[config.mk]
export PLATFORM = ihp-sg13g2
export DESIGN_NAME = trinity_status_uart_tx_flat
export DESIGN_NICKNAME = d
export VERILOG_FILES = /design/src/rtl/trinity_uart_pkg.sv /design/src/rtl/trinity_status_uart_tx_if.sv /design/src/rtl/trinity_uart_byte_tx.sv /design/src/rtl/trinity_status_uart_tx.sv /design/src/flat_wrapper.sv
export SDC_FILE = /design/constraint.sdc
export NUM_CORES = 1
export LEC_CHECK = 0
export BUFFER_PORTS_ARGS = -buffer_cell sg13g2_buf_4
export CAP_MARGIN = 20
export CORE_AREA = 20 20 184 187
export DETAILED_ROUTE_END_ITERATION = 6
export DIE_AREA = 0 0 204 207
export SLEW_MARGIN = 40
export SYNTH_ARGS = -nofsm -noshare
export SYNTH_HDL_FRONTEND = slang
export SYNTH_SLANG_ARGS = --single-unit
[constraint.sdc]
create_clock -name clk -period 1.4 [get_ports clk]
set_input_delay 0.21 -clock clk [delete_from_list [all_inputs] [get_ports clk]]
set_output_delay 0.21 -clock clk [all_outputs]
set_load 0.05 [all_outputs]
[src/rtl/trinity_uart_pkg.sv]
// rtl/trinity_uart_pkg.sv - shared constants, state type and checksum helper for the status UART
package trinity_uart_pkg;

    localparam logic [7:0] SYNC0     = 8'hA5;
    localparam logic [7:0] SYNC1     = 8'h5A;
    localparam int         PKT_BYTES = 8;
    localparam logic [2:0] LAST_BYTE = 3'(PKT_BYTES - 1);

    localparam int STAT_KINGDOM_OK = 0;
    localparam int STAT_HASH_OK    = 1;
    localparam int STAT_RESERVED   = 2;
    localparam int STAT_HEARTBEAT  = 3;

    typedef enum logic [1:0] {
        IDLE,
        START,
        DATA,
        STOP
    } uart_state_t;

    // Packet check byte: XOR of the status byte and the four hashrate bytes.
    function automatic logic [7:0] pkt_checksum(input logic [3:0] status, input logic [31:0] hashrate);
        return {4'h0, status} ^ hashrate[31:24] ^ hashrate[23:16] ^ hashrate[15:8] ^ hashrate[7:0];
    endfunction

endpackage

[src/rtl/trinity_status_uart_tx_if.sv]
// rtl/trinity_status_uart_tx_if.sv - status inputs, report request and serial/report outputs
interface trinity_status_uart_tx_if;

    logic [3:0]  status_in;
    logic [31:0] hashrate_in;
    logic        report_req;
    logic        uart_tx;
    logic        report_busy;
    logic        report_done;

    modport master (
        output status_in, hashrate_in, report_req,
        input  uart_tx, report_busy, report_done
    );

    modport slave (
        input  status_in, hashrate_in, report_req,
        output uart_tx, report_busy, report_done
    );

endinterface

[src/rtl/trinity_uart_byte_tx.sv]
// rtl/trinity_uart_byte_tx.sv - 8N1 byte serialiser with valid/ready handshake
module trinity_uart_byte_tx
    import trinity_uart_pkg::*;
#(
    parameter int CLKS_PER_BIT = 868
) (
    input  logic       clk,
    input  logic       rst_n,
    input  logic       tx_valid,
    input  logic [7:0] tx_data,
    output logic       tx_ready,
    output logic       tx_line
);

    localparam int            BW        = (CLKS_PER_BIT > 1) ? $clog2(CLKS_PER_BIT) : 1;
    localparam logic [BW-1:0] BAUD_LAST = BW'(CLKS_PER_BIT - 1);

    uart_state_t   state;
    logic [BW-1:0] baud_cnt;
    logic [2:0]    bit_idx;
    logic [7:0]    shreg;
    logic          baud_end;

    assign baud_end = (baud_cnt == BAUD_LAST);
    // Ready in the final stop-bit cycle too, so consecutive bytes abut with no idle gap.
    assign tx_ready = (state == IDLE) || ((state == STOP) && baud_end);

    // Start/data/stop sequencing with a registered line output.
    always_ff @(posedge clk) begin
        if (!rst_n) begin
            state    <= IDLE;
            baud_cnt <= '0;
            bit_idx  <= '0;
            shreg    <= '0;
            tx_line  <= 1'b1;
        end else if (tx_valid && tx_ready) begin
            state    <= START;
            baud_cnt <= '0;
            bit_idx  <= '0;
            shreg    <= tx_data;
            tx_line  <= 1'b0;
        end else begin
            case (state)
                IDLE: begin
                    tx_line <= 1'b1;
                end
                START: begin
                    if (baud_end) begin
                        baud_cnt <= '0;
                        state    <= DATA;
                        tx_line  <= shreg[0];
                    end else begin
                        baud_cnt <= baud_cnt + 1'b1;
                    end
                end
                DATA: begin
                    if (baud_end) begin
                        baud_cnt <= '0;
                        if (bit_idx == 3'd7) begin
                            state   <= STOP;
                            tx_line <= 1'b1;
                        end else begin
                            bit_idx <= bit_idx + 3'd1;
                            tx_line <= shreg[1];
                            shreg   <= shreg >> 1;
                        end
                    end else begin
                        baud_cnt <= baud_cnt + 1'b1;
                    end
                end
                STOP: begin
                    if (baud_end) begin
                        baud_cnt <= '0;
                        state    <= IDLE;
                        tx_line  <= 1'b1;
                    end else begin
                        baud_cnt <= baud_cnt + 1'b1;
                    end
                end
                default: begin
                    state   <= IDLE;
                    tx_line <= 1'b1;
                end
            endcase
        end
    end

endmodule

[src/rtl/trinity_status_uart_tx.sv]
// rtl/trinity_status_uart_tx.sv - periodic/on-request status telemetry packets over UART
module trinity_status_uart_tx
    import trinity_uart_pkg::*;
#(
    parameter int CLKS_PER_BIT = 868,
    parameter int PERIOD_CLKS  = 10000000
) (
    input  logic                     clk,
    input  logic                     rst_n,
    trinity_status_uart_tx_if.slave  bus
);

    logic period_tick;

    generate
        if (PERIOD_CLKS > 0) begin : g_period
            localparam int            PW          = (PERIOD_CLKS > 1) ? $clog2(PERIOD_CLKS) : 1;
            localparam logic [PW-1:0] PERIOD_LAST = PW'(PERIOD_CLKS - 1);
            logic [PW-1:0] period_cnt;

            // Free-running report timer; keeps counting while a packet is in flight.
            always_ff @(posedge clk) begin
                if (!rst_n) begin
                    period_cnt <= '0;
                end else if (period_cnt == PERIOD_LAST) begin
                    period_cnt <= '0;
                end else begin
                    period_cnt <= period_cnt + 1'b1;
                end
            end

            assign period_tick = (period_cnt == PERIOD_LAST);
        end else begin : g_no_period
            assign period_tick = 1'b0;
        end
    endgenerate

    logic [7:0] pkt_buf [PKT_BYTES];
    logic [2:0] byte_idx;
    logic [2:0] next_idx;
    logic       pkt_active;
    logic       pending;
    logic       done_q;
    logic       event_in;
    logic       pkt_end;
    logic       start_pkt;
    logic       more_bytes;
    logic       tx_valid;
    logic       tx_ready;
    logic [7:0] tx_data;
    logic       tx_line;

    // Trigger acceptance and next-byte selection; a new packet may start in the last stop cycle.
    always_comb begin
        event_in   = bus.report_req | period_tick;
        pkt_end    = pkt_active & tx_ready & (byte_idx == LAST_BYTE);
        start_pkt  = (event_in | pending) & (~pkt_active | pkt_end);
        more_bytes = pkt_active & (byte_idx != LAST_BYTE);
        next_idx   = byte_idx + 3'd1;
        tx_valid   = more_bytes | start_pkt;
        tx_data    = more_bytes ? pkt_buf[next_idx] : SYNC0;
    end

    // Packet bookkeeping: snapshot on accept, byte index, pending coalescing and done pulse.
    always_ff @(posedge clk) begin
        if (!rst_n) begin
            pkt_active <= 1'b0;
            pending    <= 1'b0;
            done_q     <= 1'b0;
            byte_idx   <= '0;
            for (int i = 0; i < PKT_BYTES; i++) begin
                pkt_buf[i] <= '0;
            end
        end else begin
            done_q <= pkt_end;
            if (start_pkt) begin
                pkt_active <= 1'b1;
                pending    <= 1'b0;
                byte_idx   <= '0;
                pkt_buf[0] <= SYNC0;
                pkt_buf[1] <= SYNC1;
                pkt_buf[2] <= {4'h0, bus.status_in};
                pkt_buf[3] <= bus.hashrate_in[31:24];
                pkt_buf[4] <= bus.hashrate_in[23:16];
                pkt_buf[5] <= bus.hashrate_in[15:8];
                pkt_buf[6] <= bus.hashrate_in[7:0];
                pkt_buf[7] <= pkt_checksum(bus.status_in, bus.hashrate_in);
            end else begin
                if (pkt_end) begin
                    pkt_active <= 1'b0;
                    byte_idx   <= '0;
                end else if (pkt_active && tx_ready) begin
                    byte_idx <= next_idx;
                end
                if (pkt_active && event_in) begin
                    pending <= 1'b1;
                end
            end
        end
    end

    trinity_uart_byte_tx #(
        .CLKS_PER_BIT(CLKS_PER_BIT)
    ) u_byte_tx (
        .clk      (clk),
        .rst_n    (rst_n),
        .tx_valid (tx_valid),
        .tx_data  (tx_data),
        .tx_ready (tx_ready),
        .tx_line  (tx_line)
    );

    assign bus.uart_tx     = tx_line;
    assign bus.report_busy = pkt_active;
    assign bus.report_done = done_q;

endmodule

[src/flat_wrapper.sv]
// flat-port wrapper written by rule: the top's interface ports become plain ports
module trinity_status_uart_tx_flat import trinity_uart_pkg::*;
#(
    parameter int CLKS_PER_BIT = 868,
    parameter int PERIOD_CLKS  = 10000000
)
  (clk, rst_n, bus_status_in, bus_hashrate_in, bus_report_req, bus_uart_tx, bus_report_busy, bus_report_done);
  trinity_status_uart_tx_if bus_i ();
  input  logic clk;
  input  logic rst_n;
  input wire logic [$bits(bus_i.status_in)-1:0] bus_status_in;
  input wire logic [$bits(bus_i.hashrate_in)-1:0] bus_hashrate_in;
  input wire logic [$bits(bus_i.report_req)-1:0] bus_report_req;
  output wire logic [$bits(bus_i.uart_tx)-1:0] bus_uart_tx;
  output wire logic [$bits(bus_i.report_busy)-1:0] bus_report_busy;
  output wire logic [$bits(bus_i.report_done)-1:0] bus_report_done;
  assign bus_i.status_in = bus_status_in;
  assign bus_i.hashrate_in = bus_hashrate_in;
  assign bus_i.report_req = bus_report_req;
  assign bus_uart_tx = bus_i.uart_tx;
  assign bus_report_busy = bus_i.report_busy;
  assign bus_report_done = bus_i.report_done;
  trinity_status_uart_tx #(.CLKS_PER_BIT(CLKS_PER_BIT), .PERIOD_CLKS(PERIOD_CLKS)) u_core (.clk(clk), .rst_n(rst_n), .bus(bus_i));
endmodule
* After elaboration in Yosys (flattened, before gate mapping) *
Memories as Yosys holds them, arrays and structs flattened.
Cells that the tools add are included.

storage, ports and cells
  bits in registers = 54
  memory bits (writable) = 64
  logic and storage cells = 109
  memories kept = 1

memories
  memory          words  width  rd ports  clocked after Yosys merged registers in  wr ports  line                          RTL
  u_core.pkt_buf  8      8      1         0                                        8         trinity_status_uart_tx.sv:38  logic [7:0] pkt_buf [PKT_BYTES];

cells by class
  add/sub/neg operators = 4
  equal/unequal tests = 17
  multiplexer cells = 32
  bitwise logic cells = 23
  reduce and logical (&&, ||, !) cells = 21

operators with widths
  operator               number
  $mux 8                 13
  $add 24x1->24 const B  1
  $eq 24x24->1 const B   1
  $xor 8x8->8            3
  $mux 1                 12
  $ne 3x3->1 const B     4
  $or 1x1->1             12
  $add 10x1->10 const B  1
  $eq 10x10->1 const B   1
  $mux 10                1
  $ne 2x2->1 const B     5
  $reduce_and 5->1       2
  $reduce_and 3->1       3
  $mux 2                 4
  $xor 4x8->8            1
  $add 3x1->3 const B    2
  $eq 3x3->1 const B     2
  $pmux 2 s3             1
  $reduce_bool 2->1      3
  $reduce_or 2->1        3
  $reduce_or 3->1        2
  $and 1x1->1            4
  $eq 2x2->1 const B     2
  $logic_and 1x1->1      4
  8 further kinds        10

* Longest topological paths before layout *
Gate-level depths: netlist of run 1.

  depth in word-level cells = 11
  depth in mapped cells = 10
  mapped depth without buffers = 6

* Modules after synthesis *
From an unflattened synthesis of run 1, not the netlist that was laid out.

second synthesis, totals
  cells, all modules = 606
  area total of the unflattened synthesis = 10396.2 um^2

modules (own cells, without submodules)
  module                  times used  cells an instance  area an instance (um^2)
  trinity_status_uart_tx  1           453                7974.1
  trinity_uart_byte_tx    1           153                2422.1

* Least setup slack after synthesis of run 1 *
OpenSTA, ideal clock, no wires.

  path type = reg2reg
  from = register u_core.g_period.period_cnt[0]
  to = memory u_core.pkt_buf[4][2]
  setup time = 0.126 ns
  data arrival time = 1.194 ns
  data required time = 1.274 ns
  path slack = 0.080 ns
  stages on the path, launching flop included = 11
  buffers on the path = 4
  clock period less this slack = 1.320 ns
  path through = dfrbpq_1 > buf_8 > nand4_1 > nor3_2 > nand4_1 > buf_4 > and3_2 > buf_16 > buf_16 > o21ai_1 > a21oi_1

RTL lines
  element                 line                          RTL
  from (decl)             trinity_status_uart_tx.sv:19  logic [PW-1:0] period_cnt;
  from (signal assigned)  trinity_status_uart_tx.sv:28  period_cnt <= period_cnt + 1'b1;
  to (decl)               trinity_status_uart_tx.sv:38

==> results of run 1 <==
==> per-layer routing <==
metal	vias to the layer above	global-route usage	wire [um]
Metal4	0	0	547
Metal5	-	0	0
Metal2	2021	0.149	9960
Metal1	2605	-	-
Metal3	83	0.0960	7930
==> power breakdown <==
group / switching (uW) / internal, uW
registers: 47.9 / 3980
logic: 348 / 334
clock network: 877 / 1740
==> final timing paths <==
path / slack (ps) / from / end
max: -20 / u_core.g_period.period_cnt[3]$_SDFF_PP0_ / u_core.pkt_buf[4][6]$_SDFFCE_PN0P_
min: 90 / bus_status_in[2] / u_core.pkt_buf[2][2]$_SDFFCE_PN0P_
max reg2reg: -20 / u_core.g_period.period_cnt[3]$_SDFF_PP0_ / u_core.pkt_buf[4][6]$_SDFFCE_PN0P_
min reg2reg: 290 / u_core.pkt_buf[7][5]$_SDFFCE_PN0P_ / u_core.pkt_buf[7][5]$_SDFFCE_PN0P_
==> Yosys cell counts <==
master and n:
nand2_1 25, and3_1 4, and3_2 1, a21oi_2 2, buf_16 5, nor3_2 7, a21oi_1 64, buf_4 7
o21ai_1 56, nor4_1 8, mux2_1 7, buf_2 9, dfrbpq_1 99, or2_1 5, a221oi_1 5, a21o_1 6
nand3b_1 4, and4_1 2, buf_1 21, or3_1 2, and2_1 10, mux4_1 1, nand3_1 64, xnor2_1 44
nor2_1 56, nor2_2 1, nand4_1 11, nor3_1 19, nand2b_1 4, a22oi_1 10, buf_8 12, nor2b_1 8
tiehi 1, xor2_1 20, inv_1 18
==> stage by stage <==
| step | setup WS [ps] | setup TNS (ps) | cells |
|---|---|---|---|
| 2_1_floorplan | 79.5 | 0 | 716 |
| 3_3_place_gp | -42.5 | -293 | 812 |
| 3_5_place_dp | -32.4 | -209 | 812 |
| 4_1_cts | 0.563 | 0 | 852 |
| 5_1_grt | -161 | -6130 | 863 |
| 6_report | -24.0 | -87.3 | 863 |
==> layout make-up <==
class	instances	area [um^2]
sequential	99	4850
inverter	18	98.0
clock inverter	13	70.8
tie	99	719
fill	1564	13400
multi-input combinational	446	4620
clock buffer	17	749
timing repair buffer	171	2070
==> kinds of logic (layout without fill, tap and decap cells) <==
group,after synthesis,count (layout),synth area share
compound gates,143,143,0.133
other cells,1,99,0.000701
buf+inv,72,219,0.0911
simple gates,231,231,0.201
mux,8,8,0.0159
xor+xnor,64,64,0.0897
flops,99,99,0.468
==> critical path: stages (launching register included) <==
cell and delay (ps):
dfrbpq_2 190, nand4_1 160, nor3_2 140, nand4_1 170, buf_4 130, and3_2 130
buf_8 100, buf_16 80, o21ai_1 100, a21oi_1 90
==> state kept, by name, summed over array words and instances (netlist names) <==
signal and cells:
u_core.pkt_buf 45, u_core.g_period.period_cnt 24, u_core.u_byte_tx.baud_cnt 10, u_core.u_byte_tx.shreg 8, u_core.byte_idx 3, u_core.u_byte_tx.bit_idx 3, u_core.u_byte_tx.state 2, u_core.bus.report_busy 1
u_core.bus.report_done 1, u_core.pending 1, u_core.u_byte_tx.tx_line 1
==> repair_timing <==
| action | in CTS | in global routing |
|---|---|---|
| setup buffers | 10 | 12 |
| endpoints found under the setup margin | 43 | 70 |
| resized for setup | 2 | 41 |
| pin swaps | 7 | 55 |
==> impl_metrics.toml, run 1 <==
[sta]
period_share = 1.02
finalSetupViolCount = 11
hold_viol_final = 0
relSlewSlack = 0.880
hold_slack_ps = 88.8
finalMaxSlewViolations = 0
fmax_mhz = 702
drv_fanout = 1
rsz0062_at_grt = "yes"
clock-skew-final_ps = 13.7
worst_slew_pin_slew_ps = 301
worst_slack_ps = -24.0
period_needed_ps = 1420

[layout]
final_core_util = 0.495
design_area_um2 = 13200
final_common_cell = "tiehi"
area_growth_pct = 27.3
mostFrequentLayoutCells = "tiehi, dfrbpq_1, buf_1"
layout.nets = 891
diodes = 0
drive_gt1_frac = 0.145

[power]
fin_total_pwr_uw = 7330
powerDensity_nw_per_um2 = 556
ir_drop_v = 0.00577
p_leak_uw = 0.913

[clock_network]
numCtsBuffers = 17
cts_tree = "done"
cts_max_level = 4
clk_pin_slew_ps = 30
holdBufCountCts = 0
cts_root_buffer = "buf_8"
insertion_delay_ps = 310
clock_sink_count = 99
clk_path_buf_depth = 2

[critical_path]
worstPathMaxFanout = 7
critPathLaunchType = "flop"
critical_path_class = "flop to flop"
end_kind = "flop"
worstPathArrival_ps = 1590
crit_required_ps = 1570
rr_worst_depth = 9

[synth]
ys_top_cells_by_area = "dfrbpq_1, xnor2_1, a21oi_1, nand3_1, o21ai_1"
yosysSeqAreaShare = 0.468
syn_area_per_cell_um2 = 16.8
netlist_area_um2 = 10400
yosys_warnings = 1
synth.top_cell.area_share = 0.468
synth_top_area_cell = "dfrbpq_1"
synth-seq-cells = 99
yosysUniqueCellTypes = 35
syn_inst = 618

[place]
place.port_buffers = 41
dpl-instance-area_um2 = 11900
hpwlAfterDp_um = 14000
place_congestion = 0.513

[floorplanning]
die_height_um = 207
taps = 0
rows = 43
die_x_um = 204
floorplan.initialDensity = 0.389
core_area_um2 = 26600
num_io_pins = 42
die_area_um2 = 42200

[routing]
num_vias = 4709
antenna_left = 0
drt-wirelength-per-cell_um = 21.4
dr.pass1.iters = 4
vias_per_cell = 5.46
remaining_drc_errors = 0
wl_um = 18400
first_iter_violations = 171

[grt]
overflow = 0
grtUsageTotal = 0.0598
grt_pass1_vias = 4981
antenna_found_initial = 0
grt_max_degree = 17
grt_pass1_wl_um = 29600

[flow_run]
max_cap_viol_count = 0

[worst_hold_path]
hold_path_depth = 3
hold_path_class = "primary input to flop"

[outcome]
violations = "max-fanout violations, negative setup slack"
outcome = "finished with violations"
(Power assumes the default switching activity.)
==> inputs of run 2 (changes only) <==
Settings changed: RECOVER_POWER set to 25.
==> run 2 against run 1 <==
  * The run still ends with max-fanout violations, negative setup slack unresolved
  * Core utilization fell by 0.095 points
  * Highest routed layer unchanged
  * Sequential cell count unchanged
  * Setup slack worse by 1.8 ps
  * Fmax fell by 0.13%
==> impl_metrics.toml, run 2 (same netlist as run 1, synthesis figures left out) <==
[clock_network]
clk_path_buf_depth = 2
clock_sink_count = 99
holdBufCountCts = 0
cts_tree = "done"
clk_pin_slew_ps = 30
numCtsBuffers = 17
cts_root_buffer = "buf_8"
cts_max_level = 4
insertion_delay_ps = 310

[grt]
grt_pass1_vias = 4981
antenna_found_initial = 0
overflow = 0
grt_max_degree = 17
grtUsageTotal = 0.0598
grt_pass1_wl_um = 29600

[place]
place_congestion = 0.513
place_ws_ps = -32.4
place.port_buffers = 41
hpwlAfterDp_um = 14000

[critical_path]
critPathLaunchType = "flop"
cp_slowest_cell = "dfrbpq_2"
cp.buffers_inverters = 3
rr_worst_depth = 9
end_kind = "flop"
worstPathArrival_ps = 1580
reg2reg_to = "u_core.u_byte_tx.shreg[6]$_SDFFE_PN0P_"
critical_path_class = "flop to flop"
reg2reg_slack_ps = -30
cp_top_family = "simple AND/OR/NAND/NOR gates"
max_stage_delay_ps = 190
crit_chain = "nand4_1 > nor3_2 > nand4_1 > buf_4 > buf_1 > a21oi_2 > buf_8 > nor3_2 > nor4_2"
rr_startpoint = "u_core.g_period.period_cnt[3]$_SDFF_PP0_"
crit_required_ps = 1550
worstPathMaxFanout = 6

[layout]
largest_register = "u_core.pkt_buf"
area_growth_pct = 27.0
mostFrequentLayoutCells = "tiehi, dfrbpq_1, buf_1"
final_common_cell = "tiehi"
layout.nets = 891
diodes = 0
drive_gt1_frac = 0.140
final.fill_count = 1568
largest_reg_flops = 45
top_regs = "u_core.pkt_buf x45, u_core.g_period.period_cnt x24, u_core.u_byte_tx.baud_cnt x10"

[power]
pwr-share-comb = 0.093
switching_share = 0.174
powerDensity_nw_per_um2 = 557
switchingPower_uw = 1270
p_leak_uw = 0.913
pwr-share-clk = 0.357
internal-power_uw = 6050
fin_total_pwr_uw = 7320
ir_drop_v = 0.00578
seqPwrFrac = 0.550

[worst_hold_path]
hold_path_class = "primary input to flop"
worstHoldStart = "bus_status_in[2]"
holdPathEnd = "u_core.pkt_buf[2][2]$_SDFFCE_PN0P_"
hold_path_depth = 3

[floorplanning]
die_area_um2 = 42200
floorplan.initialDensity = 0.389
num_io_pins = 42
core_area_um2 = 26600
rows = 43
die_height_um = 207
die_x_um = 204
taps = 0

[sta]
hold_viol_final = 0
clock-skew-final_ps = 13.7
finalSetupViolCount = 14
finalSetupTns_ps = -137
finalMaxSlewViolations = 0
period_share = 1.02
drv_fanout = 1
worst_slew_pin_slew_ps = 287
period_needed_ps = 1430
rsz0062_at_grt = "yes"
relSlewSlack = 0.886
fmax_mhz = 701
worst_slack_ps = -25.8

[routing]
drt-wirelength-per-cell_um = 21.4
remaining_drc_errors = 0
num_vias = 4705
vias_per_cell = 5.45
dr.pass1.iters = 4
wl_um = 18500
antenna_left = 0
first_iter_violations = 170

[outcome]
violations = "max-fanout violations, negative setup slack"
outcome = "finished with violations"

[flow_run]
max_cap_viol_count = 0
run 2: cell types whose count changed in the layout (fill, tap and decap cells not counted):
cell,change
nor2_2,-1
nor2_1,+1
buf_4,-3
buf_1,+3
run 2: layer usage:
metal   vias to the layer above  share of wire  routed length [um]  global-route usage
Metal3                       67           0.43                7920              0.0960
Metal4                        0          0.021                 386                   0
Metal1                     2605              -                   -                   -
Metal2                     2033           0.55               10100               0.149
Metal5                        -              0                   0                   0
run 2: tightest hold or removal path, delay by kind of cell:
family	cells	cell delay, ps
AND/OR/NAND/NOR	1	40
buffers and inverters	1	60
AO/OA/AOI/OAI	1	50
run 2: per-stage QoR:
step / hold slack [ps] / area [um^2] / utilization / instances
3_3_place_gp: 284 / 11900 / 0.447 / 812
5_1_grt: 45.5 / 13200 / 0.494 / 863
6_report: 88.2 / 13200 / 0.494 / 863
4_1_cts: 65.0 / 12800 / 0.481 / 852
2_1_floorplan: 267 / 11100 / - / 716
3_5_place_dp: 288 / 11900 / 0.447 / 812
run 2: worst max-delay path by stage:
| stage | start | to | slack [ps] | cells after the start |
|---|---|---|---|---|
| after floorplan | u_core.g_period.period_cnt[0]$_SDFF_PP0_ | u_core.pkt_buf[4][2]$_SDFFCE_PN0P_ | 80 | 10 |
| after global placement | u_core.g_period.period_cnt[20]$_SDFF_PP0_ | u_core.u_byte_tx.shreg[5]$_SDFFE_PN0P_ | -40 | 9 |
| after detailed placement | u_core.g_period.period_cnt[6]$_SDFF_PP0_ | u_core.pkt_buf[3][5]$_SDFFCE_PN0P_ | -30 | 9 |
| after CTS | u_core.g_period.period_cnt[3]$_SDFF_PP0_ | u_core.pkt_buf[6][3]$_SDFFCE_PN0P_ | 0.6 | 9 |
| after global routing | u_core.g_period.period_cnt[20]$_SDFF_PP0_ | u_core.u_byte_tx.shreg[6]$_SDFFE_PN0P_ | -160 | 10 |
| final | u_core.g_period.period_cnt[3]$_SDFF_PP0_ | u_core.u_byte_tx.shreg[6]$_SDFFE_PN0P_ | -30 | 9 |
run 2: repair_timing:
item                                    in CTS  in global routing
cloned                                       0                  0
gates resized for setup                      2                 41
endpoints found under the setup margin      43                 70
setup buffers                               10                 12
pin swaps                                    7                 55
run 2: area by class of cell:
class | count | area (um^2) | area share
clock buffer | 17 | 749 | 0.0570
clock inverter | 13 | 70.8 | 0.00538
inverter | 18 | 98.0 | 0.00745
multi-input combinational | 446 | 4620 | 0.351
sequential | 99 | 4850 | 0.369
tie | 99 | 719 | 0.0546
timing repair buffer | 171 | 2050 | 0.156
run 2: power groups by stage:
| stage | logic [uW] | registers [uW] | clock network, uW |
|---|---|---|---|
| after detailed placement | 616 | 4060 | 0 |
| after CTS | 623 | 4030 | 2660 |
| final | 679 | 4030 | 2610 |
| after global placement | 613 | 4060 | 0 |
| after floorplan | 446 | 4050 | 0 |
| after global routing | 748 | 4040 | 2780 |
==> inputs of run 3 (changes only) <==
Settings changed: CAP_MARGIN 20 to not set.
Clock period 1.4 ns to 1.2 ns, I/O delays scaled along.
==> run 3 against run 2 <==
  * The flow still finishes with violations (max-fanout violations, negative setup slack)
  * Wire length is 6.7% higher
  * Combinational power grew 40%
  * Fmax rose by 3.3%
  * Via count grew 6.1%
  * Largest power group unchanged
  * Critical path type unchanged
  * Power up 19%
  * Non-clock buffer count grew 64
  * Hold slack got worse by 31 ps
  * First-iteration DRC count rose by 62%
  * Count of clock-buffer cells in the layout unchanged
==> impl_metrics.toml, run 3 (same netlist as run 1, synthesis figures left out) <==
[outcome]
outcome = "finished with violations"
violations = "max-fanout violations, negative setup slack"

[layout]
design_area_um2 = 14200
area_growth_pct = 37.4
largest_reg_flops = 45
largest_register = "u_core.pkt_buf"
top_regs = "u_core.pkt_buf x45, u_core.g_period.period_cnt x24, u_core.u_byte_tx.baud_cnt x10"
drive_gt1_frac = 0.200
final.fill_count = 1482
diodes = 0
final_core_util = 0.535
final_cells = 927
final_common_cell = "buf_1"
layout.nets = 955
mostFrequentLayoutCells = "buf_1, dfrbpq_1, tiehi"

[critical_path]
worstPathArrival_ps = 1570
critical_path_class = "flop to flop"
crit_chain = "nand4_1 > nor3_2 > nand4_1 > buf_4 > nand3_1 > buf_8 > buf_16 > buf_16 > nand3_1 > a21oi_1"
max_stage_delay_ps = 190
rr_worst_depth = 10
crit_required_ps = 1390
end_kind = "flop"
critPathLaunchType = "flop"
worstPathMaxFanout = 8
cp_slowest_cell = "nand4_1"

[clock_network]
insertion_delay_ps = 320
cts_tree = "done"
clk_path_buf_depth = 2
numCtsBuffers = 17
cts_root_buffer = "buf_8"
clock_sink_count = 99
cts_max_level = 4
clk_pin_slew_ps = 30

[floorplanning]
num_io_pins = 42
die_x_um = 204
floorplan.initialDensity = 0.389
rows = 43
die_area_um2 = 42200
die_height_um = 207
taps = 0
core_area_um2 = 26600

[place]
place_ws_ps = -243
numPlacedInstances = 845
place.port_buffers = 41
dpl-instance-area_um2 = 12200
place_congestion = 0.512
hpwlAfterDp_um = 14600

[sta]
drv_fanout = 1
finalSetupViolCount = 73
period_needed_ps = 1380
worst_slew_pin_slew_ps = 241
finalMaxSlewViolations = 0
relSlewSlack = 0.904
rsz0062_at_grt = "yes"
hold_viol_final = 0
clock-skew-final_ps = 25.3
fmax_mhz = 724
period_share = 1.15
worst_slack_ps = -181

[power]
p_leak_uw = 0.871
powerDensity_nw_per_um2 = 612
ir_drop_v = 0.0158

[routing]
drt-wirelength-per-cell_um = 21.3
metal2_length_um = 10900
dr.pass1.iters = 4
antenna_left = 0
first_iter_violations = 275
num_vias = 4992
route.metal3.wl_um = 8280
wl_metal4_um = 496
remaining_drc_errors = 0
wl_um = 19700
vias_per_cell = 5.39

[grt]
grt_pass1_vias = 5029
overflow = 0
antenna_found_initial = 0
grtUsageTotal = 0.0631
grt_max_degree = 17
grt_pass1_wl_um = 30800

[worst_hold_path]
hold_path_depth = 3
hold_path_class = "primary input to flop"

[flow_run]
max_cap_viol_count = 0
run 3: per-layer routing:
metal   share of wire  up-vias  global-route usage
Metal5              0        -                   0
Metal4          0.025        0                   0
Metal3           0.42       80              0.0975
Metal2           0.55     2182               0.163
Metal1              -     2730                   -
run 3: final timing paths:
| path | to | start | slack (ps) |
|---|---|---|---|
| min reg2reg | u_core.u_byte_tx.bit_idx[2]$_SDFFE_PP0P_ | u_core.u_byte_tx.bit_idx[2]$_SDFFE_PP0P_ | 290 |
| min | u_core.pkt_buf[6][2]$_SDFFCE_PN0P_ | bus_hashrate_in[2] | 60 |
| max reg2reg | u_core.pkt_buf[4][6]$_SDFFCE_PN0P_ | u_core.g_period.period_cnt[3]$_SDFF_PP0_ | -180 |
| max | u_core.pkt_buf[4][6]$_SDFFCE_PN0P_ | u_core.g_period.period_cnt[3]$_SDFF_PP0_ | -180 |
run 3: critical path, delay by kind of cell, from the launching register on:
family | cells | cell delay [ps]
DFF | 1 | 180
AOI/OAI and AO/OA | 1 | 80
and+or+nand+nor | 5 | 620
buffers and inverters | 4 | 370
run 3: where the power goes:
| group | internal (uW) | total [uW] | switching, uW |
|---|---|---|---|
| sequential | 4640 | 4700 | 55.8 |
| combinational | 496 | 952 | 456 |
| clock | 2030 | 3060 | 1020 |
| total | 7170 | 8710 | 1530 |
run 3: metrics by stage:
stage / hold WS [ps] / total power [uW] / TNS [ps]
after floorplan: 264 / 5270 / -3800
after global placement: 280 / 5480 / -10060
after detailed placement: 282 / 5490 / -11230
after CTS: 33.7 / 8650 / -7980
after global routing: -4.77 / 9030 / -15720
final: 57.3 / 8710 / -9530
run 3: what timing repair did:
item | 4_1_cts | 5_1_grt
setup buffers | 14 | 22
hold buffers | 0 | 18
endpoints found under the setup margin | 74 | 87
resized for setup | 37 | 59
hold endpoints to repair | 0 | 18
pin swaps | 50 | 50
run 3: area by class of cell:
cell class | count | area (um^2) | area share
tie cells | 99 | 719 | 0.0505
flip-flops and latches | 99 | 4850 | 0.341
clock buffers | 17 | 749 | 0.0527
clock inverters | 13 | 70.8 | 0.00497
inverters | 18 | 98.0 | 0.00688
multi-input cells | 446 | 4800 | 0.337
repair buffers | 235 | 2940 | 0.207
